[src/rtl/gear_pkg.sv]
// Shared gear encodings, shift FSM states and the per-gear speed ceilings.
// The speed ceilings are also used by the engine model.
package gear_pkg;

  localparam int unsigned GEAR_W = 3;
  localparam int unsigned SPD_W  = 9;

  localparam logic [GEAR_W-1:0] GEAR_N = 3'd0;
  localparam logic [GEAR_W-1:0] GEAR_1 = 3'd1;
  localparam logic [GEAR_W-1:0] GEAR_2 = 3'd2;
  localparam logic [GEAR_W-1:0] GEAR_3 = 3'd3;
  localparam logic [GEAR_W-1:0] GEAR_4 = 3'd4;
  localparam logic [GEAR_W-1:0] GEAR_5 = 3'd5;
  localparam logic [GEAR_W-1:0] GEAR_6 = 3'd6;

  typedef enum logic [1:0] {
    IDLE   = 2'd0,
    CLUTCH = 2'd1,
    ENGAGE = 2'd2
  } shift_state_e;

  // Highest speed (km/h) allowed in each forward gear; neutral has no ceiling entry.
  function automatic logic [SPD_W-1:0] spd_max(input logic [GEAR_W-1:0] g);
    case (g)
      GEAR_1:  spd_max = 9'd30;
      GEAR_2:  spd_max = 9'd70;
      GEAR_3:  spd_max = 9'd130;
      GEAR_4:  spd_max = 9'd200;
      GEAR_5:  spd_max = 9'd300;
      GEAR_6:  spd_max = 9'd400;
      default: spd_max = 9'd0;
    endcase
  endfunction

endpackage

[src/rtl/btn_debounce.sv]
// Button conditioner: 2-FF synchroniser, stability counter and a 1-cycle
// pulse on each debounced press (released -> pressed transition).
module btn_debounce #(
  parameter int unsigned DEBOUNCE_CYCLES = 250000
) (
  input  logic clk,
  input  logic rst,
  input  logic i_btn,
  output logic o_pulse
);

  localparam int unsigned CNT_W = (DEBOUNCE_CYCLES > 1) ? $clog2(DEBOUNCE_CYCLES) : 1;

  logic [1:0]       r_sync;
  logic             r_level;
  logic [CNT_W-1:0] r_cnt;
  logic             r_pulse;
  logic             w_done;

  assign w_done  = (r_cnt == CNT_W'(DEBOUNCE_CYCLES - 1));
  assign o_pulse = r_pulse;

  // Level only flips after the synchronised input has differed for DEBOUNCE_CYCLES cycles.
  always_ff @(posedge clk) begin
    if (rst) begin
      r_sync  <= 2'b00;
      r_level <= 1'b0;
      r_cnt   <= '0;
      r_pulse <= 1'b0;
    end else begin
      r_sync  <= {r_sync[0], i_btn};
      r_pulse <= 1'b0;
      if (r_sync[1] == r_level) begin
        r_cnt <= '0;
      end else if (w_done) begin
        r_level <= r_sync[1];
        r_cnt   <= '0;
        r_pulse <= r_sync[1];
      end else begin
        r_cnt <= r_cnt + CNT_W'(1);
      end
    end
  end

endmodule

[src/rtl/gear_shift_ctrl.sv]
// Gear selector: debounced up/down requests, speed-checked shift decisions and a
// timed clutch sequence with throttle cut. Define SHIFT_QUEUE_EN to keep one request made mid-shift.
module gear_shift_ctrl
  import gear_pkg::*;
#(
  parameter int unsigned DEBOUNCE_CYCLES = 250000,
  parameter int unsigned SHIFT_TICKS     = 3,
  parameter int unsigned MAX_GEAR        = 6
) (
  input  logic              clk,
  input  logic              rst,
  input  logic              tick_10hz,
  input  logic              btn_up,
  input  logic              btn_down,
  input  logic              throttle_in,
  input  logic [SPD_W-1:0]  speed_kmh,
  output logic [GEAR_W-1:0] gear,
  output logic              throttle_out,
  output logic              shifting,
  output logic              shift_denied
);

  localparam int unsigned TCNT_W = (SHIFT_TICKS > 1) ? $clog2(SHIFT_TICKS) : 1;
  localparam logic [GEAR_W-1:0] TOP_GEAR = GEAR_W'(MAX_GEAR);

  shift_state_e      r_state;
  logic [GEAR_W-1:0] r_gear;
  logic [GEAR_W-1:0] r_target;
  logic [TCNT_W-1:0] r_tcnt;
  logic              r_shifting;
  logic              r_denied;
  logic              r_throttle;

  logic              w_req_up;
  logic              w_req_dn;
  logic              w_eval_up;
  logic              w_eval_dn;
  logic              w_accept;
  logic              w_deny;
  logic [GEAR_W-1:0] w_target;

  btn_debounce #(.DEBOUNCE_CYCLES(DEBOUNCE_CYCLES)) u_db_up (
    .clk     (clk),
    .rst     (rst),
    .i_btn   (btn_up),
    .o_pulse (w_req_up)
  );

  btn_debounce #(.DEBOUNCE_CYCLES(DEBOUNCE_CYCLES)) u_db_dn (
    .clk     (clk),
    .rst     (rst),
    .i_btn   (btn_down),
    .o_pulse (w_req_dn)
  );

`ifdef SHIFT_QUEUE_EN
  logic r_q_up;
  logic r_q_dn;

  // Latest request seen mid-shift; consumed in the first IDLE cycle.
  always_ff @(posedge clk) begin
    if (rst || (r_state == IDLE)) begin
      r_q_up <= 1'b0;
      r_q_dn <= 1'b0;
    end else if (w_req_up && w_req_dn) begin
      r_q_up <= 1'b0;
      r_q_dn <= 1'b0;
    end else if (w_req_up) begin
      r_q_up <= 1'b1;
      r_q_dn <= 1'b0;
    end else if (w_req_dn) begin
      r_q_up <= 1'b0;
      r_q_dn <= 1'b1;
    end
  end

  assign w_eval_up = w_req_up | r_q_up;
  assign w_eval_dn = w_req_dn | r_q_dn;
`else
  assign w_eval_up = w_req_up;
  assign w_eval_dn = w_req_dn;
`endif

  // Shift legality against the current gear and the lower gear's speed ceiling.
  always_comb begin
    w_accept = 1'b0;
    w_deny   = 1'b0;
    w_target = r_gear;
    if (w_eval_up && w_eval_dn) begin
      w_deny = 1'b1;
    end else if (w_eval_up) begin
      if (r_gear == TOP_GEAR) begin
        w_deny = 1'b1;
      end else if ((r_gear == GEAR_N) && (speed_kmh > spd_max(GEAR_1))) begin
        w_deny = 1'b1;
      end else begin
        w_accept = 1'b1;
        w_target = r_gear + GEAR_W'(1);
      end
    end else if (w_eval_dn) begin
      if (r_gear == GEAR_N) begin
        w_deny = 1'b1;
      end else if (r_gear == GEAR_1) begin
        w_accept = 1'b1;
        w_target = GEAR_N;
      end else if (speed_kmh <= spd_max(r_gear - GEAR_W'(1))) begin
        w_accept = 1'b1;
        w_target = r_gear - GEAR_W'(1);
      end else begin
        w_deny = 1'b1;
      end
    end
  end

  always_ff @(posedge clk) begin
    if (rst) begin
      r_state    <= IDLE;
      r_gear     <= GEAR_N;
      r_target   <= GEAR_N;
      r_tcnt     <= '0;
      r_shifting <= 1'b0;
      r_denied   <= 1'b0;
      r_throttle <= 1'b0;
    end else begin
      r_denied <= 1'b0;
      case (r_state)
        IDLE: begin
          r_throttle <= throttle_in;
          if (w_accept) begin
            r_state    <= CLUTCH;
            r_target   <= w_target;
            r_tcnt     <= '0;
            r_shifting <= 1'b1;
            r_throttle <= 1'b0;
          end else if (w_deny) begin
            r_denied <= 1'b1;
          end
        end
        CLUTCH: begin
          r_throttle <= 1'b0;
          if (tick_10hz) begin
            if (r_tcnt == TCNT_W'(SHIFT_TICKS - 1)) begin
              r_state <= ENGAGE;
            end else begin
              r_tcnt <= r_tcnt + TCNT_W'(1);
            end
          end
        end
        ENGAGE: begin
          r_gear     <= r_target;
          r_state    <= IDLE;
          r_shifting <= 1'b0;
          r_throttle <= throttle_in;
        end
        default: begin
          r_state    <= IDLE;
          r_shifting <= 1'b0;
          r_throttle <= 1'b0;
        end
      endcase
    end
  end

  assign gear         = r_gear;
  assign throttle_out = r_throttle;
  assign shifting     = r_shifting;
  assign shift_denied = r_denied;

endmodule

[config.mk]
export PLATFORM = asap7
export DESIGN_NAME = gear_shift_ctrl
export DESIGN_NICKNAME = d
export VERILOG_FILES = /design/src/rtl/gear_pkg.sv /design/src/rtl/btn_debounce.sv /design/src/rtl/gear_shift_ctrl.sv
export SDC_FILE = /design/constraint.sdc
export NUM_CORES = 1
export LEC_CHECK = 0
export ABC_AREA = 1
export BUFFER_PORTS_ARGS = -buffer_cell BUFx2_ASAP7_75t_R
export CORE_MARGIN = 1
export CORE_UTILIZATION = 60
export CORNER = WC
export CTS_BUF_LIST = BUFx16f_ASAP7_75t_R
export DETAILED_ROUTE_END_ITERATION = 10
export PLACE_DENSITY_LB_ADDON = 0.05
export SYNTH_ARGS = -nofsm -noshare
export SYNTH_HDL_FRONTEND = slang
export SYNTH_SLANG_ARGS = --single-unit
[constraint.sdc]
# times in ps, capacitances in fF
create_clock -name clk -period 650 [get_ports clk]
set_clock_uncertainty 10 [all_clocks]
set_input_delay 65 -clock clk [delete_from_list [all_inputs] [get_ports clk]]
set_output_delay 65 -clock clk [all_outputs]
set_load 2 [all_outputs]
==> results of run 1 <==
==> sequential cells by signal (all words and copies together) (netlist names), 2 cells and up <==
| register | flops |
|---|---|
| gear | 3 |
| u_db_up.r_sync | 2 |
| r_tcnt | 2 |
| r_state | 2 |
| u_db_up.r_cnt | 18 |
| u_db_dn.r_sync | 2 |
| r_target | 3 |
| u_db_dn.r_cnt | 18 |
==> worst max-delay path: stages (launching register included) <==
cell,delay (ps)
DFFHQNx1,120
INVx2,56
OAI21x1,35
XOR2x2,54
NAND2x1,20
NOR2x1,22
NAND2x1,22
NOR2x1,23
AOI21x1,30
AOI21x1,26
OAI21x1,53
NOR2x2,48
INVx2,22
AO21x2,37
NOR2x2,14
==> power groups by stage <==
stage / clock network [mW] / registers, mW / logic [mW]
5_1_grt: 0.125 / 0.0834 / 0.00843
4_1_cts: 0.121 / 0.0835 / 0.00808
3_3_place_gp: 0 / 0.0854 / 0.00797
2_1_floorplan: 0 / 0.0853 / 0.00596
3_5_place_dp: 0 / 0.0854 / 0.00805
6_report: 0.120 / 0.0835 / 0.00801
==> layout make-up <==
cell class | instances | area, um^2
Inverter | 74 | 3.324
Clock inverter | 5 | 0.2624
Sequential cell | 57 | 16.62
Timing Repair Buffer | 26 | 1.910
Multi-Input combinational cell | 262 | 26.05
Clock buffer | 10 | 3.208
Tap cell | 64 | 1.866
Fill cell | 437 | 22.80
==> cell families (layout without fill, tap and decap cells) <==
logic type,Yosys count,after routing,share of synthesized area (%)
simple gates,172,172,33.93
flops,57,57,35.39
compound gates,83,83,19.09
buf+inv,85,115,9.128
xor+xnor,7,7,2.453
==> layer usage <==
metal | GRT usage (%) | part of all wire, % | wire, um | up-vias
M1 | - | - | - | 1341
M2 | 17.55 | 43 | 298 | 1666
M3 | 14.71 | 48 | 328 | 106
M4 | 1.739 | 5.5 | 38 | 24
M5 | 3.194 | 3.1 | 21 | 0
M6 | 0 | 0 | 0 | 0
M7 | 0 | 0 | 0 | -
==> through the flow <==
stage	util, %	power, mW	std cells	hold WS [ps]
final	70.02	0.2116	498	25.31
after global routing	70.02	0.2166	498	21.95
after CTS	70.02	0.2128	498	23.94
after detailed placement	65.45	0.09343	483	63.91
after global placement	65.45	0.09334	483	61.82
after floorplan	-	0.09131	404	61.44
==> worst min path at each step <==
stage	start	cells after the start	slack, ps	to
after floorplan	u_db_dn.r_sync[0]	1	61	u_db_dn.r_sync[1]
after global placement	u_db_up.r_sync[0]	1	62	u_db_up.r_sync[1]
after detailed placement	u_db_dn.r_sync[0]	1	64	u_db_dn.r_sync[1]
after CTS	btn_down	2	24	u_db_dn.r_sync[0]
after global routing	btn_up	2	22	u_db_up.r_sync[0]
final	btn_down	2	25	u_db_dn.r_sync[0]
==> cell usage in the layout (no fill, tap or decap), drive strengths merged <==
cell type,netlist,layout
OAI21,23,23
AOI21,15,15
AOI22,1,1
NOR3,2,2
OAI22,1,1
DFFHQN,57,57
OR4,4,4
AND3,37,37
OA211,3,3
BUF,11,36
NOR2,42,42
OA21,17,17
OR2,5,5
AO21,22,22
INV,74,79
XOR2,5,5
XNOR2,2,2
NAND3,4,4
AND2,21,21
AND4,1,1
OR3,7,7
AND5,1,1
OA31,1,1
OR5,4,4
NAND2,44,44
==> metrics.md, run 1 <==
| Metric | Value |
|---|---|
| Max cap viols | 0 |
| Drt first pass iters | 4 |
| GR Util All Layers | 7.611% |
| CTS root buf | BUFx16f |
| Final Worst Setup Slack | 47.32 ps |
| H-Tree Depth | 3 |
| Sw frac | 19.40% |
| Clock latency on the worst-skew pair | 63 ps |
| Drt drc | 0 |
| P&R area growth vs syn | 13.38% |
| Core area | 76.05 um^2 |
| Post-CTS Setup Bufs | 0 |
| Gpl congestion | 0.5397 |
| Final HPWL DP | 528.7 um |
| Routed Antenna Nets | 0 |
| Register area share after synthesis | 35.39% |
| Asr flop ratio synth | 0% |
| DR WL/cell | 1.378 um |
| Worst setup EP type | register |
| Largest area contributor in the synthesized netlist | DFFHQNx1 |
| RSZ-0062 raised after global routing | false |
| First-pass GRT wire length | 1216 um |
| Status | completed |
| Seq pwr share | 39.5% |
| Synth Warn # | 1 |
| DIE HEIGHT | 10.85 um |
| Synth Flop Type | DFFHQNx1 |
| RR Endpoint | r_target[1] |
| Vias in the first global route | 2989 |
| Total die area | 117.7 um^2 |
| Setup violators final | 0 |
| Clk buf depth | 2 |
| Net Switching | 0.04105 mW |
| Count of final hold-check violations | 0 |
| Critical Path Start | gear[1] |
| N_diodes | 0 |
| Int Pwr | 0.1699 mW |
| Crit Path Class | reg -> reg |
| FF+latch count, synth | 57 |
| CTS clk-pin slew, worst paths | 13 ps |
| Via count | 3137 |
| Pre-CTS setup slack | 44.51 ps |
| Largest net degree at the start of global routing | 15 |
| Placed instance area | 49.78 um^2 |
| Peak VDD IR | 2.096 mV |
| Post-Synthesis Cells | 404 |
| Top post-synthesis cells by count | INVx1 (70), DFFHQNx1 (57), NAND2x1 (43) |
| TritonCTS clock tree | done |
| Worst reg2reg path startpoint | gear[1] |
| CTS buffer count | 9 |
| Static Leak | 698.3 nW |
| DIE WIDTH | 10.85 um |
| CTS Hold Buffers Added | 0 |
| Synthesized area | 46.96 um^2 |
| Tmin final | 602.7 ps |
| CP Capture Point | r_target[1] |
| Clk pwr share | 56.8% |
| Synth area leaders | DFFHQNx1 (35%), NAND2x1 (8.0%), NOR2x1 (7.5%) |
| Post-Syn Nets | 419 |
| Row Count | 32 |
| Iter 0 DRT Violations | 55 |
| Synth top area share | 35.39% |
| Vias/cell | 6.299 |
| Setup crit start kind | register |
| Max Fclk | 1659 MHz |
| WP data arrival | 647 ps |
| Slew Limit Fails | 0 |
| Port Buffers | 20 |
| Combinational share of power | 3.8% |
| Critical path fanouts, max | 7 |
| Most frequent cell after synthesis | INVx1 |
| Reg2Reg Depth | 14 |
| Setup TNS | 0 ps |
| Clock Sinks | 57 |
| Worst path required time | 694 ps |
| I/O Pins | 21 |
| Worst slew pin tran | 139.6 ps |
| Post-CTS Resized | 0 |
| Initial Utilization | 61.75% |
| Post-Syn Area per Cell | 0.1162 um^2 |
| Yosys cell types | 35 |
| HP Class | in -> reg |
| Design Area, Final | 53.25 um^2 |
| Total wire length | 686 um |
| Fraction of final layout cells sized beyond drive strength 1 | 22.81% |
| Power Density | 3974 nW/um^2 |
| Post-route clock period utilization | 92.72% |
| FF-to-FF setup slack | 47 ps |
| NumNets Final | 445 |
| Gr ovfl total | 0 |
| Max_slew headroom | 56.37% |
Note: power is estimated with default switching activity, not from simulation.
==> inputs of run 2 (changes only) <==
--- a/config.mk
+++ b/config.mk
@@ -7,10 +7,9 @@
 export LEC_CHECK = 0
 export ABC_AREA = 1
 export BUFFER_PORTS_ARGS = -buffer_cell BUFx2_ASAP7_75t_R
-export CORE_MARGIN = 1
-export CORE_UTILIZATION = 60
+export CORE_UTILIZATION = 55
 export CORNER = WC
-export CTS_BUF_LIST = BUFx16f_ASAP7_75t_R
+export CTS_BUF_LIST = BUFx2_ASAP7_75t_R BUFx4_ASAP7_75t_R BUFx8_ASAP7_75t_R
 export DETAILED_ROUTE_END_ITERATION = 10
 export PLACE_DENSITY_LB_ADDON = 0.05
 export SYNTH_ARGS = -nofsm -noshare
==> run 2 against run 1 <==
Effect of this change:
- register-to-register slack worse by 4 ps
- setup slack worse by 3.5 ps
- sequential power down 2%
- non-clock buffer count up 4
- combinational power rose by 4.4%
- largest cell class unchanged
==> metrics.md, run 2 (synthesized netlist as in run 1, its figures left out) <==
| Metric | Value |
|---|---|
| Top Registers | u_db_dn.r_cnt (18), u_db_up.r_cnt (18) |
| Clk buf depth | 2 |
| Drt drc | 0 |
| Total die area | 126.3 um^2 |
| Worst slew pin tran | 150.2 ps |
| WP data arrival | 669 ps |
| Total wire length | 694 um |
| Tmin final | 606.2 ps |
| Max cap viols | 0 |
| Setup TNS | 0 ps |
| Row Count | 33 |
| Largest net degree at the start of global routing | 15 |
| Net Switching | 0.03688 mW |
| GR Util All Layers | 7.284% |
| Core area | 81.79 um^2 |
| Buf+Inv Stages, Crit Path | 2 |
| Gr ovfl total | 0 |
| H-Tree Depth | 3 |
| Worst reg2reg path startpoint | gear[1] |
| Slew Limit Fails | 0 |
| Clock latency on the worst-skew pair | 95 ps |
| WHS Endpoint | r_tcnt[0] |
| Fraction of final layout cells sized beyond drive strength 1 | 24.15% |
| Routed Antenna Nets | 0 |
| HP Class | in -> reg |
| Int Pwr | 0.1037 mW |
| Vias in the first global route | 2969 |
| I/O Pins | 21 |
| Hold path startpoint | rst |
| Final non-filler cell total | 505 |
| Most frequent cells in the layout | INVx1 (70), DFFHQNx1 (57), NAND2x1 (43) |
| Top Family by Delay on Critical Path | compound AO/OA/AOI/OAI gates |
| Final HPWL DP | 530 um |
| TritonCTS clock tree | done |
| Worst path required time | 713 ps |
| Vias/cell | 6.186 |
| Gpl congestion | 0.5626 |
| Count of final hold-check violations | 0 |
| Critical Path, Cell by Cell | BUFx2 -> XOR2x1 -> NAND3x1 -> NAND2x1 -> NAND2x1 -> OAI21x1 -> NAND2x1 -> AOI21x1 -> AOI21x1 -> OAI21x1 -> NOR2x2 -> INVx2 -> AO21x2 -> NOR2x2 |
| Hold depth | 3 |
| RSZ-0062 raised after global routing | false |
| Power Density | 2744 nW/um^2 |
| First-pass GRT wire length | 1200 um |
| Clk pwr share | 36.2% |
| Max_slew headroom | 53.07% |
| N_diodes | 0 |
| Initial Utilization | 57.41% |
| RR Endpoint | r_target[1] |
| Commonest non-fill, non-tap cell in the layout | INVx1 |
| Fillers | 491 |
| DIE WIDTH | 11.24 um |
| CP peak stage delay | 134 ps |
| CTS buffer count | 9 |
| Setup crit start kind | register |
| Max Fclk | 1650 MHz |
| Seq pwr share | 57.9% |
| Drt first pass iters | 3 |
| Clock Sinks | 57 |
| NumNets Final | 449 |
| Setup violators final | 0 |
| Crit-path slowest cell | DFFHQNx1 |
| Reg2Reg Depth | 14 |
| Post-CTS Resized | 0 |
| Multi-input logic area | 26.05 um^2 |
| Port Buffers | 20 |
| Crit Path Class | reg -> reg |
| Static Leak | 648.4 nW |
| Sw frac | 26.12% |
| Critical path fanouts, max | 8 |
| FF-to-FF setup slack | 44 ps |
| Via count | 3124 |
| DR WL/cell | 1.374 um |
| Sequential Area | 16.62 um^2 |
| DP Cell Count | 485 |
| Overall power | 0.1412 mW |
| Peak VDD IR | 0.8338 mV |
| Combinational share of power | 5.9% |
| DIE HEIGHT | 11.24 um |
| Worst setup EP type | register |
| Status | completed |
| CTS root buf | BUFx2 |
| Post-route clock period utilization | 93.26% |
| Iter 0 DRT Violations | 78 |
| Post-CTS Setup Bufs | 0 |
| P&R area growth vs syn | 9.594% |
| CTS clk-pin slew, worst paths | 54 ps |
| Critical Path Most Common Cell | NAND2x1 |
run 2: tightest hold or removal path, stage by stage:
cell     delay [ps]
BUFx2            19
BUFx2            40
AOI21x1          18
run 2: worst max path at each step:
stage                     cells past startpoint  slack, ps     from     endpoint
after global placement                       13         60  gear[2]  r_target[1]
final                                        14         44  gear[1]  r_target[1]
after floorplan                              14         97  gear[1]  r_target[1]
after global routing                         14         16  gear[1]  r_target[0]
after CTS                                    13         44  gear[2]  r_target[1]
after detailed placement                     13         52  gear[2]  r_target[1]
run 2: power groups by stage:
stage | logic (mW) | clock network, mW | registers, mW
6_report | 0.00836 | 0.0511 | 0.0818
5_1_grt | 0.00888 | 0.0546 | 0.0818
4_1_cts | 0.00842 | 0.0520 | 0.0818
3_5_place_dp | 0.00809 | 0 | 0.0854
3_3_place_gp | 0.00803 | 0 | 0.0854
2_1_floorplan | 0.00596 | 0 | 0.0853
run 2: through the flow:
step	util (%)	hold WS [ps]	setup WS [ps]	cell area, um^2
2_1_floorplan	-	61.44	96.92	46.96
3_3_place_gp	60.93	62.11	60.28	49.83
3_5_place_dp	60.93	62.95	52.04	49.83
4_1_cts	62.92	9.106	44.21	51.47
5_1_grt	62.92	3.620	16.00	51.47
6_report	62.92	9.957	43.79	51.47
run 2: area by class of cell:
cell class                 instances  share of cell area, %
inverter                          74                  6.459
timing repair buffer              30                  4.278
tap                               66                  3.739
multi-input combinational        262                  50.62
clock buffer                      10                  1.615
sequential                        57                  32.29
clock inverter                     6                 0.9915
run 2: layer usage:
layer,routed length (um),track usage (%)
M2,302,16.65
M3,336,14.25
M6,0,0
M5,18,2.245
M4,37,2.389
M7,0,0
run 2: what timing repair did:
item / 4_1_cts / 5_1_grt
hold buffers: 4 / 0
hold endpoints to repair: 7 / 0
endpoints found under the setup margin: 0 / 0
